===== src/rtl/execute_if.sv =====
// Execute-stage bus: ID/EX operands, forwarding sources, EX/MEM results and stall handshake.
interface execute_if #(
  parameter int unsigned DATA_W = 32,
  parameter int unsigned ADDR_W = 32
);
  logic              mem_stall_c;
  logic              MEM_WB_valid;
  logic [4:0]        MEM_WB_dest;
  logic [DATA_W-1:0] MEM_WB_result;
  logic              WB_WEenable;
  logic [4:0]        WB_dest;
  logic [DATA_W-1:0] WB_value;
  logic [ADDR_W-1:0] ID_EX_nextPC;
  logic [DATA_W-1:0] ID_EX_A;
  logic [DATA_W-1:0] ID_EX_B;
  logic [15:0]       ID_EX_imm;
  logic [4:0]        ID_EX_rs;
  logic [4:0]        ID_EX_rt;
  logic [4:0]        ID_EX_rd;
  logic [5:0]        ID_EX_op;
  logic [1:0]        ID_EX_instruc_type;
  logic [ADDR_W-1:0] EX_MEM_targetPC;
  logic [DATA_W-1:0] EX_MEM_result;
  logic [DATA_W-1:0] EX_MEM_B;
  logic [4:0]        EX_MEM_dest;
  logic [5:0]        EX_MEM_op;
  logic [1:0]        EX_MEM_instruc_type;
  logic              EX_MEM_valid;
  logic              ex_stall_c;
  logic              div_busy;

  modport master (
    output mem_stall_c, MEM_WB_valid, MEM_WB_dest, MEM_WB_result,
           WB_WEenable, WB_dest, WB_value, ID_EX_nextPC, ID_EX_A, ID_EX_B,
           ID_EX_imm, ID_EX_rs, ID_EX_rt, ID_EX_rd, ID_EX_op, ID_EX_instruc_type,
    input  EX_MEM_targetPC, EX_MEM_result, EX_MEM_B, EX_MEM_dest, EX_MEM_op,
           EX_MEM_instruc_type, EX_MEM_valid, ex_stall_c, div_busy
  );

  modport slave (
    input  mem_stall_c, MEM_WB_valid, MEM_WB_dest, MEM_WB_result,
           WB_WEenable, WB_dest, WB_value, ID_EX_nextPC, ID_EX_A, ID_EX_B,
           ID_EX_imm, ID_EX_rs, ID_EX_rt, ID_EX_rd, ID_EX_op, ID_EX_instruc_type,
    output EX_MEM_targetPC, EX_MEM_result, EX_MEM_B, EX_MEM_dest, EX_MEM_op,
           EX_MEM_instruc_type, EX_MEM_valid, ex_stall_c, div_busy
  );
endinterface


===== src/rtl/execute_mc.sv =====
// MIPS execute stage: ALU, jump target, 3-level forwarding, 1-cycle multiply,
// and an iterative restoring divider that stalls the front end while it runs.
module execute_mc #(
  parameter int unsigned DATA_W     = 32,
  parameter int unsigned ADDR_W     = 32,
  parameter int unsigned DIV_CYCLES = 32
) (
  input  logic     clock,
  input  logic     reset,
  execute_if.slave bus
);
  localparam int unsigned CNT_W = (DIV_CYCLES > 1) ? $clog2(DIV_CYCLES) : 1;

  localparam logic [5:0] OP_J   = 6'h02;
  localparam logic [5:0] OP_ORI = 6'h0D;
  localparam logic [5:0] OP_LUI = 6'h0F;
  localparam logic [5:0] OP_MUL = 6'h18;
  localparam logic [5:0] OP_DIV = 6'h1A;
  localparam logic [5:0] OP_ADD = 6'h20;
  localparam logic [5:0] OP_LW  = 6'h23;
  localparam logic [5:0] OP_SW  = 6'h2B;

  typedef enum logic [1:0] {IDLE, BUSY, DONE} state_t;

  state_t            state;
  logic [CNT_W-1:0]  cnt;
  logic [DATA_W-1:0] quot;
  logic [DATA_W-1:0] rem;
  logic [DATA_W-1:0] divisor;
  logic              busy;

  logic [ADDR_W-1:0] ex_tpc;
  logic [DATA_W-1:0] ex_result;
  logic [DATA_W-1:0] ex_b;
  logic [4:0]        ex_dest;
  logic [5:0]        ex_op;
  logic [1:0]        ex_type;
  logic              ex_valid;

  logic [DATA_W-1:0] a_fwd;
  logic [DATA_W-1:0] b_fwd;
  logic [DATA_W-1:0] alu_res;
  logic [ADDR_W-1:0] tpc;
  logic [DATA_W:0]   partial;
  logic              ge;
  logic [DATA_W-1:0] rem_n;
  logic              is_div;
  logic              issue;
  logic [4:0]        dest_sel;

  // Youngest matching producer wins; register 0 is never forwarded.
  function automatic logic [DATA_W-1:0] fwd(
    input logic en, input logic [4:0] r, input logic [DATA_W-1:0] rf,
    input logic exv, input logic [4:0] exd, input logic [DATA_W-1:0] exr,
    input logic mwv, input logic [4:0] mwd, input logic [DATA_W-1:0] mwr,
    input logic wbe, input logic [4:0] wbd, input logic [DATA_W-1:0] wbv);
    logic [DATA_W-1:0] v;
    v = rf;
    if (en && r != 5'd0) begin
      if (exv && exd == r)      v = exr;
      else if (mwv && mwd == r) v = mwr;
      else if (wbe && wbd == r) v = wbv;
    end
    return v;
  endfunction

  always_comb begin
    a_fwd = fwd(bus.ID_EX_instruc_type[1], bus.ID_EX_rs, bus.ID_EX_A,
                ex_valid, ex_dest, ex_result,
                bus.MEM_WB_valid, bus.MEM_WB_dest, bus.MEM_WB_result,
                bus.WB_WEenable, bus.WB_dest, bus.WB_value);
    b_fwd = fwd(bus.ID_EX_instruc_type[1], bus.ID_EX_rt, bus.ID_EX_B,
                ex_valid, ex_dest, ex_result,
                bus.MEM_WB_valid, bus.MEM_WB_dest, bus.MEM_WB_result,
                bus.WB_WEenable, bus.WB_dest, bus.WB_value);
  end

  always_comb begin
    alu_res = '0;
    tpc     = bus.ID_EX_nextPC;
    case (bus.ID_EX_op)
      OP_LUI:       alu_res = DATA_W'({bus.ID_EX_imm, 16'h0000});
      OP_ORI:       alu_res = a_fwd | DATA_W'(bus.ID_EX_imm);
      OP_ADD:       alu_res = a_fwd + b_fwd;
      OP_MUL:       alu_res = a_fwd * b_fwd;
      OP_LW, OP_SW: alu_res = a_fwd + {{(DATA_W-16){bus.ID_EX_imm[15]}}, bus.ID_EX_imm};
      OP_J:         tpc = {bus.ID_EX_nextPC[ADDR_W-1:28], bus.ID_EX_rs, bus.ID_EX_rt,
                           bus.ID_EX_imm, 2'b00};
      default:      alu_res = '0;
    endcase
  end

  // One restoring step: shift next dividend bit into the remainder, subtract if it fits.
  always_comb begin
    partial = {rem, quot[DATA_W-1]};
    ge      = partial >= {1'b0, divisor};
    rem_n   = ge ? DATA_W'(partial - {1'b0, divisor}) : partial[DATA_W-1:0];
  end

  assign is_div   = (bus.ID_EX_op == OP_DIV) && (bus.ID_EX_instruc_type != 2'b00);
  assign issue    = (state == IDLE) && is_div;
  assign dest_sel = (bus.ID_EX_instruc_type == 2'b11) ? bus.ID_EX_rd : bus.ID_EX_rt;

  always_ff @(posedge clock or posedge reset) begin
    if (reset) begin
      state     <= IDLE;
      cnt       <= '0;
      quot      <= '0;
      rem       <= '0;
      divisor   <= '0;
      busy      <= 1'b0;
      ex_tpc    <= '0;
      ex_result <= '0;
      ex_b      <= '0;
      ex_dest   <= '0;
      ex_op     <= '0;
      ex_type   <= '0;
      ex_valid  <= 1'b0;
    end else if (!bus.mem_stall_c) begin
      case (state)
        IDLE: begin
          if (is_div) begin
            quot     <= a_fwd;
            rem      <= '0;
            divisor  <= b_fwd;
            cnt      <= CNT_W'(DIV_CYCLES - 1);
            busy     <= 1'b1;
            ex_valid <= 1'b0;
            state    <= BUSY;
          end else begin
            ex_tpc    <= tpc;
            ex_result <= alu_res;
            ex_b      <= b_fwd;
            ex_dest   <= dest_sel;
            ex_op     <= bus.ID_EX_op;
            ex_type   <= bus.ID_EX_instruc_type;
            ex_valid  <= bus.ID_EX_instruc_type != 2'b00;
          end
        end
        BUSY: begin
          rem      <= rem_n;
          quot     <= {quot[DATA_W-2:0], ge};
          ex_valid <= 1'b0;
          if (cnt == '0) state <= DONE;
          else           cnt   <= cnt - CNT_W'(1);
        end
        DONE: begin
          ex_tpc    <= bus.ID_EX_nextPC;
          ex_result <= quot;
          ex_b      <= divisor;
          ex_dest   <= dest_sel;
          ex_op     <= bus.ID_EX_op;
          ex_type   <= bus.ID_EX_instruc_type;
          ex_valid  <= 1'b1;
          busy      <= 1'b0;
          state     <= IDLE;
        end
        default: state <= IDLE;
      endcase
    end
  end

  assign bus.ex_stall_c          = bus.mem_stall_c | issue | (state == BUSY);
  assign bus.div_busy            = busy;
  assign bus.EX_MEM_targetPC     = ex_tpc;
  assign bus.EX_MEM_result       = ex_result;
  assign bus.EX_MEM_B            = ex_b;
  assign bus.EX_MEM_dest         = ex_dest;
  assign bus.EX_MEM_op           = ex_op;
  assign bus.EX_MEM_instruc_type = ex_type;
  assign bus.EX_MEM_valid        = ex_valid;
endmodule


===== src/flat_wrapper.sv =====
// flat-port wrapper written by rule: the top's interface ports become plain ports
module execute_mc_flat 
#(
  parameter int unsigned DATA_W     = 32,
  parameter int unsigned ADDR_W     = 32,
  parameter int unsigned DIV_CYCLES = 32
)
  (clock, reset, bus_mem_stall_c, bus_MEM_WB_valid, bus_MEM_WB_dest, bus_MEM_WB_result, bus_WB_WEenable, bus_WB_dest, bus_WB_value, bus_ID_EX_nextPC, bus_ID_EX_A, bus_ID_EX_B, bus_ID_EX_imm, bus_ID_EX_rs, bus_ID_EX_rt, bus_ID_EX_rd, bus_ID_EX_op, bus_ID_EX_instruc_type, bus_EX_MEM_targetPC, bus_EX_MEM_result, bus_EX_MEM_B, bus_EX_MEM_dest, bus_EX_MEM_op, bus_EX_MEM_instruc_type, bus_EX_MEM_valid, bus_ex_stall_c, bus_div_busy);
  execute_if #(.DATA_W(DATA_W), .ADDR_W(ADDR_W)) bus_i ();
  input  logic clock;
  input  logic reset;
  input wire logic [$bits(bus_i.mem_stall_c)-1:0] bus_mem_stall_c;
  input wire logic [$bits(bus_i.MEM_WB_valid)-1:0] bus_MEM_WB_valid;
  input wire logic [$bits(bus_i.MEM_WB_dest)-1:0] bus_MEM_WB_dest;
  input wire logic [$bits(bus_i.MEM_WB_result)-1:0] bus_MEM_WB_result;
  input wire logic [$bits(bus_i.WB_WEenable)-1:0] bus_WB_WEenable;
  input wire logic [$bits(bus_i.WB_dest)-1:0] bus_WB_dest;
  input wire logic [$bits(bus_i.WB_value)-1:0] bus_WB_value;
  input wire logic [$bits(bus_i.ID_EX_nextPC)-1:0] bus_ID_EX_nextPC;
  input wire logic [$bits(bus_i.ID_EX_A)-1:0] bus_ID_EX_A;
  input wire logic [$bits(bus_i.ID_EX_B)-1:0] bus_ID_EX_B;
  input wire logic [$bits(bus_i.ID_EX_imm)-1:0] bus_ID_EX_imm;
  input wire logic [$bits(bus_i.ID_EX_rs)-1:0] bus_ID_EX_rs;
  input wire logic [$bits(bus_i.ID_EX_rt)-1:0] bus_ID_EX_rt;
  input wire logic [$bits(bus_i.ID_EX_rd)-1:0] bus_ID_EX_rd;
  input wire logic [$bits(bus_i.ID_EX_op)-1:0] bus_ID_EX_op;
  input wire logic [$bits(bus_i.ID_EX_instruc_type)-1:0] bus_ID_EX_instruc_type;
  output wire logic [$bits(bus_i.EX_MEM_targetPC)-1:0] bus_EX_MEM_targetPC;
  output wire logic [$bits(bus_i.EX_MEM_result)-1:0] bus_EX_MEM_result;
  output wire logic [$bits(bus_i.EX_MEM_B)-1:0] bus_EX_MEM_B;
  output wire logic [$bits(bus_i.EX_MEM_dest)-1:0] bus_EX_MEM_dest;
  output wire logic [$bits(bus_i.EX_MEM_op)-1:0] bus_EX_MEM_op;
  output wire logic [$bits(bus_i.EX_MEM_instruc_type)-1:0] bus_EX_MEM_instruc_type;
  output wire logic [$bits(bus_i.EX_MEM_valid)-1:0] bus_EX_MEM_valid;
  output wire logic [$bits(bus_i.ex_stall_c)-1:0] bus_ex_stall_c;
  output wire logic [$bits(bus_i.div_busy)-1:0] bus_div_busy;
  assign bus_i.mem_stall_c = bus_mem_stall_c;
  assign bus_i.MEM_WB_valid = bus_MEM_WB_valid;
  assign bus_i.MEM_WB_dest = bus_MEM_WB_dest;
  assign bus_i.MEM_WB_result = bus_MEM_WB_result;
  assign bus_i.WB_WEenable = bus_WB_WEenable;
  assign bus_i.WB_dest = bus_WB_dest;
  assign bus_i.WB_value = bus_WB_value;
  assign bus_i.ID_EX_nextPC = bus_ID_EX_nextPC;
  assign bus_i.ID_EX_A = bus_ID_EX_A;
  assign bus_i.ID_EX_B = bus_ID_EX_B;
  assign bus_i.ID_EX_imm = bus_ID_EX_imm;
  assign bus_i.ID_EX_rs = bus_ID_EX_rs;
  assign bus_i.ID_EX_rt = bus_ID_EX_rt;
  assign bus_i.ID_EX_rd = bus_ID_EX_rd;
  assign bus_i.ID_EX_op = bus_ID_EX_op;
  assign bus_i.ID_EX_instruc_type = bus_ID_EX_instruc_type;
  assign bus_EX_MEM_targetPC = bus_i.EX_MEM_targetPC;
  assign bus_EX_MEM_result = bus_i.EX_MEM_result;
  assign bus_EX_MEM_B = bus_i.EX_MEM_B;
  assign bus_EX_MEM_dest = bus_i.EX_MEM_dest;
  assign bus_EX_MEM_op = bus_i.EX_MEM_op;
  assign bus_EX_MEM_instruc_type = bus_i.EX_MEM_instruc_type;
  assign bus_EX_MEM_valid = bus_i.EX_MEM_valid;
  assign bus_ex_stall_c = bus_i.ex_stall_c;
  assign bus_div_busy = bus_i.div_busy;
  execute_mc #(.DATA_W(DATA_W), .ADDR_W(ADDR_W), .DIV_CYCLES(DIV_CYCLES)) u_core (.clock(clock), .reset(reset), .bus(bus_i));
endmodule

===== config.mk =====
export PLATFORM = ihp-sg13g2
export DESIGN_NAME = execute_mc_flat
export DESIGN_NICKNAME = d
export VERILOG_FILES = /design/src/rtl/execute_if.sv /design/src/rtl/execute_mc.sv /design/src/flat_wrapper.sv
export SDC_FILE = /design/constraint.sdc
export NUM_CORES = 2
export LEC_CHECK = 0
export BUFFER_PORTS_ARGS = -buffer_cell sg13g2_buf_1
export CAP_MARGIN = 40
export CORE_MARGIN = 20
export CORE_UTILIZATION = 55
export DETAILED_ROUTE_END_ITERATION = 6
export PLACE_DENSITY_LB_ADDON = 0.1
export SYNTH_ARGS = -nofsm -noshare
export SYNTH_HDL_FRONTEND = slang
export SYNTH_SLANG_ARGS = --single-unit

===== constraint.sdc =====
create_clock -name clock -period 11.45 [get_ports clock]
set_clock_uncertainty 0.1 [all_clocks]
set_input_delay 1.145 -clock clock [delete_from_list [all_inputs] [get_ports clock]]
set_output_delay 1.145 -clock clock [all_outputs]
set_load 0.02 [all_outputs]

==> results.txt <==
IO Port Bufs: 325
max-fanout violation count: 0
CTS max path bufs: 3
latest clock arrival within the worst-skew pair: 0.27 ns
antenna-violating nets left: 0
Resized cells post-CTS: 0
placed instance count: 6,653
outcome: completed
highest-count cells in the layout ignoring fill and taps: buf_1 (846), nand2_1 (830), xnor2_1 (750)
Max H-tree Level: 2
worst slew pin tran: 1.24 ns
clock sinks: 214
CTS tree: done
Initial DRT Pass Iterations: 5
routed length per instance: 34.9 microns
Setup WS pre-CTS: 2.41 ns
setup slack after layout: 2.41 ns
row cnt: 97
commonest non-fill, non-tap cell in the layout: buf_1
I/O Pins: 326
HPWL Detailed: 197 mm
Slew HR: 50.5%
Final nets: 6,902
final setup TNS: 0 ns
cts bufs inserted: 33
Via-to-Cell Ratio: 7.27
CP Data Arrival Time: 9.07 ns
Fin. Hold Viols: 0
sequential area share after synthesis: 13.7%
Max Cap Viol: 0
Die Ht: 413 microns
Post-CTS Setup Inserts: 0
Post-CTS Hold Buffers: 0
largest net degree at the start of global routing: 9
initial cell density of the core: 56.0%
first-pass GRT wire length: 333 mm
proportion of layout cells with a drive suffix above 1: 0.867%
final setup fails: 0
worst stage delay on the critical path: 0.74 ns
CP most frequent cell: o21ai_1
number of distinct library cells after synthesis: 35
Final min period: 9.04 ns
DR vias: 48,600
Mapped Cells: 6,625
CP Launch Type: input pin
Clock Pin Slew Worst Setup and Hold Paths: 0.03 ns
Setup crit end kind: register
number of global-route vias before repair: 43,700
crit-path max FO: 8
remaining global-route overflow: 0
Tapcells: 0
die area: 171,000 sq um
fin cells: 6,689
final WL: 233 mm
gpl congestion: 0.635
initial antenna violation count: 1
Post-Syn Area per Cell: 11.6 sq um
Final Max Slew Viols: 0
worst hold slack: 0.179 ns
unrepaired setup endpoints after global routing: false
gr usage total: 17.0%
Die Width: 413 microns
Final Cycle Share: 78.9%
core footprint: 137,000 sq um
slowest CP cell: a221oi_1
Starting DRT DRC Count: 4,369
# DRC: 0
WP data required: 11.49 ns
critical path class: in -> reg
Yosys warnings: 1
flops & latches, synth: 214
worst hold path class: reg -> reg
diode count: 0
CTS root buf: buf_16
syn nets: 6,839
area grow syn2layout: -0.839%
Peak Freq: 111 MHz
mapped cell area: 76,500 sq um
==> cell usage after synthesis <==
| cell | instances | share of area (%) |
|---|---|---|
| or3_1 | 66 | 1.1 |
| xnor2_1 | 750 | 14 |
| buf_8 | 71 | 2.2 |
| a22oi_1 | 198 | 2.8 |
| nand2b_1 | 130 | 1.5 |
| and3_1 | 40 | 0.66 |
| nor2b_1 | 97 | 1.2 |
| nand2_1 | 830 | 7.9 |
| nor3_1 | 101 | 1.2 |
| nand4_1 | 133 | 1.9 |
| buf_2 | 153 | 1.8 |
| nand3b_1 | 15 | 0.25 |
| a21oi_2 | 5 | 0.095 |
| nor2_2 | 5 | 0.071 |
| nor2_1 | 633 | 6.0 |
| nand3_1 | 158 | 1.9 |
| or2_1 | 71 | 0.84 |
| a21o_1 | 209 | 3.5 |
| a221oi_1 | 254 | 4.8 |
| buf_1 | 476 | 4.5 |
| o21ai_1 | 648 | 7.7 |
| nand2_2 | 3 | 0.043 |
| and4_1 | 34 | 0.64 |
| buf_16 | 4 | 0.24 |
| buf_4 | 114 | 2.2 |
| dfrbpq_1 | 214 | 14 |
| xor2_1 | 222 | 4.2 |
| nor4_1 | 36 | 0.51 |
| or4_1 | 10 | 0.19 |
| inv_1 | 183 | 1.3 |
| nor4_2 | 8 | 0.23 |
| a21oi_1 | 432 | 5.1 |
| and2_1 | 173 | 2.1 |
| nor3_2 | 2 | 0.043 |
| mux2_1 | 147 | 3.5 |
==> cell families after synthesis <==
| logic type | count (synthesis) | share of synthesized area, % |
|---|---|---|
| multiplexers | 147 | 3.49 |
| flip-flops | 214 | 13.7 |
| XOR/XNOR | 972 | 18.4 |
| buffers and inverters | 1001 | 12.2 |
| AO/OA/AOI/OAI | 1746 | 24.0 |
| AND/OR/NAND/NOR | 2545 | 28.2 |
==> state kept, by name, summed over array words and instances, names as in the netlist, 6 cells and up <==
| signal | count |
|---|---|
| u_core.bus.EX_MEM_op | 6 |
| u_core.bus.EX_MEM_B | 32 |
| u_core.rem | 32 |
| u_core.bus.EX_MEM_result | 32 |
| u_core.divisor | 32 |
| u_core.quot | 32 |
| u_core.bus.EX_MEM_targetPC | 32 |
==> worst max-delay path: cells and delay by family <==
kind / cells / cell delay [ns]
multiplexers: 2 / 0.46
AND/OR/NAND/NOR: 10 / 2.22
AO/OA/AOI/OAI: 13 / 3.67
XOR/XNOR: 5 / 0.76
buffers and inverters: 3 / 0.78
==> area by class of cell <==
type / count / area, sq um
fill: 8272 / 60700
multi-input combinational: 5410 / 56700
timing repair buffer: 846 / 6140
sequential: 214 / 10500
clock inverter: 1 / 5.44
inverter: 183 / 996
clock buffer: 35 / 1570
==> metrics by stage <==
stage | util, % | area [sq um]
2_1_floorplan | - | 76500
3_3_place_gp | 54.4 | 74300
3_5_place_dp | 54.4 | 74300
4_1_cts | 55.6 | 75900
5_1_grt | 55.6 | 75900
6_report | 55.6 | 75900
==> routing by layer <==
layer | wire length [microns] | share of wire, % | up-vias | track usage (%)
Metal5 | 1800 | 0.77 | - | 0.160
Metal4 | 27400 | 12 | 179 | 2.56
Metal3 | 101000 | 43 | 2934 | 26.9
Metal2 | 103000 | 44 | 22800 | 39.7
Metal1 | - | - | 22700 | -
==> path summary, 6_finish.rpt <==
kind / slack (ns) / to / cells past startpoint / start
max in group asynchronous: 8.27 / u_core.bus.EX_MEM_result[11] / 10 / reset
min in group asynchronous: 1.07 / u_core.rem[26] / 2 / reset
min reg2reg: 0.18 / u_core.bus.EX_MEM_targetPC[11] / 2 / u_core.bus.EX_MEM_targetPC[11]
max: 2.41 / u_core.bus.EX_MEM_result[31] / 33 / bus_ID_EX_rs[2]
min: 0.18 / u_core.bus.EX_MEM_targetPC[11] / 2 / u_core.bus.EX_MEM_targetPC[11]
max reg2reg: 3.46 / u_core.bus.EX_MEM_result[31] / 33 / u_core.bus.EX_MEM_dest[2]
Power is not shown: default switching activity piles up to over one toggle a cycle in this logic, so the estimate is an artifact.
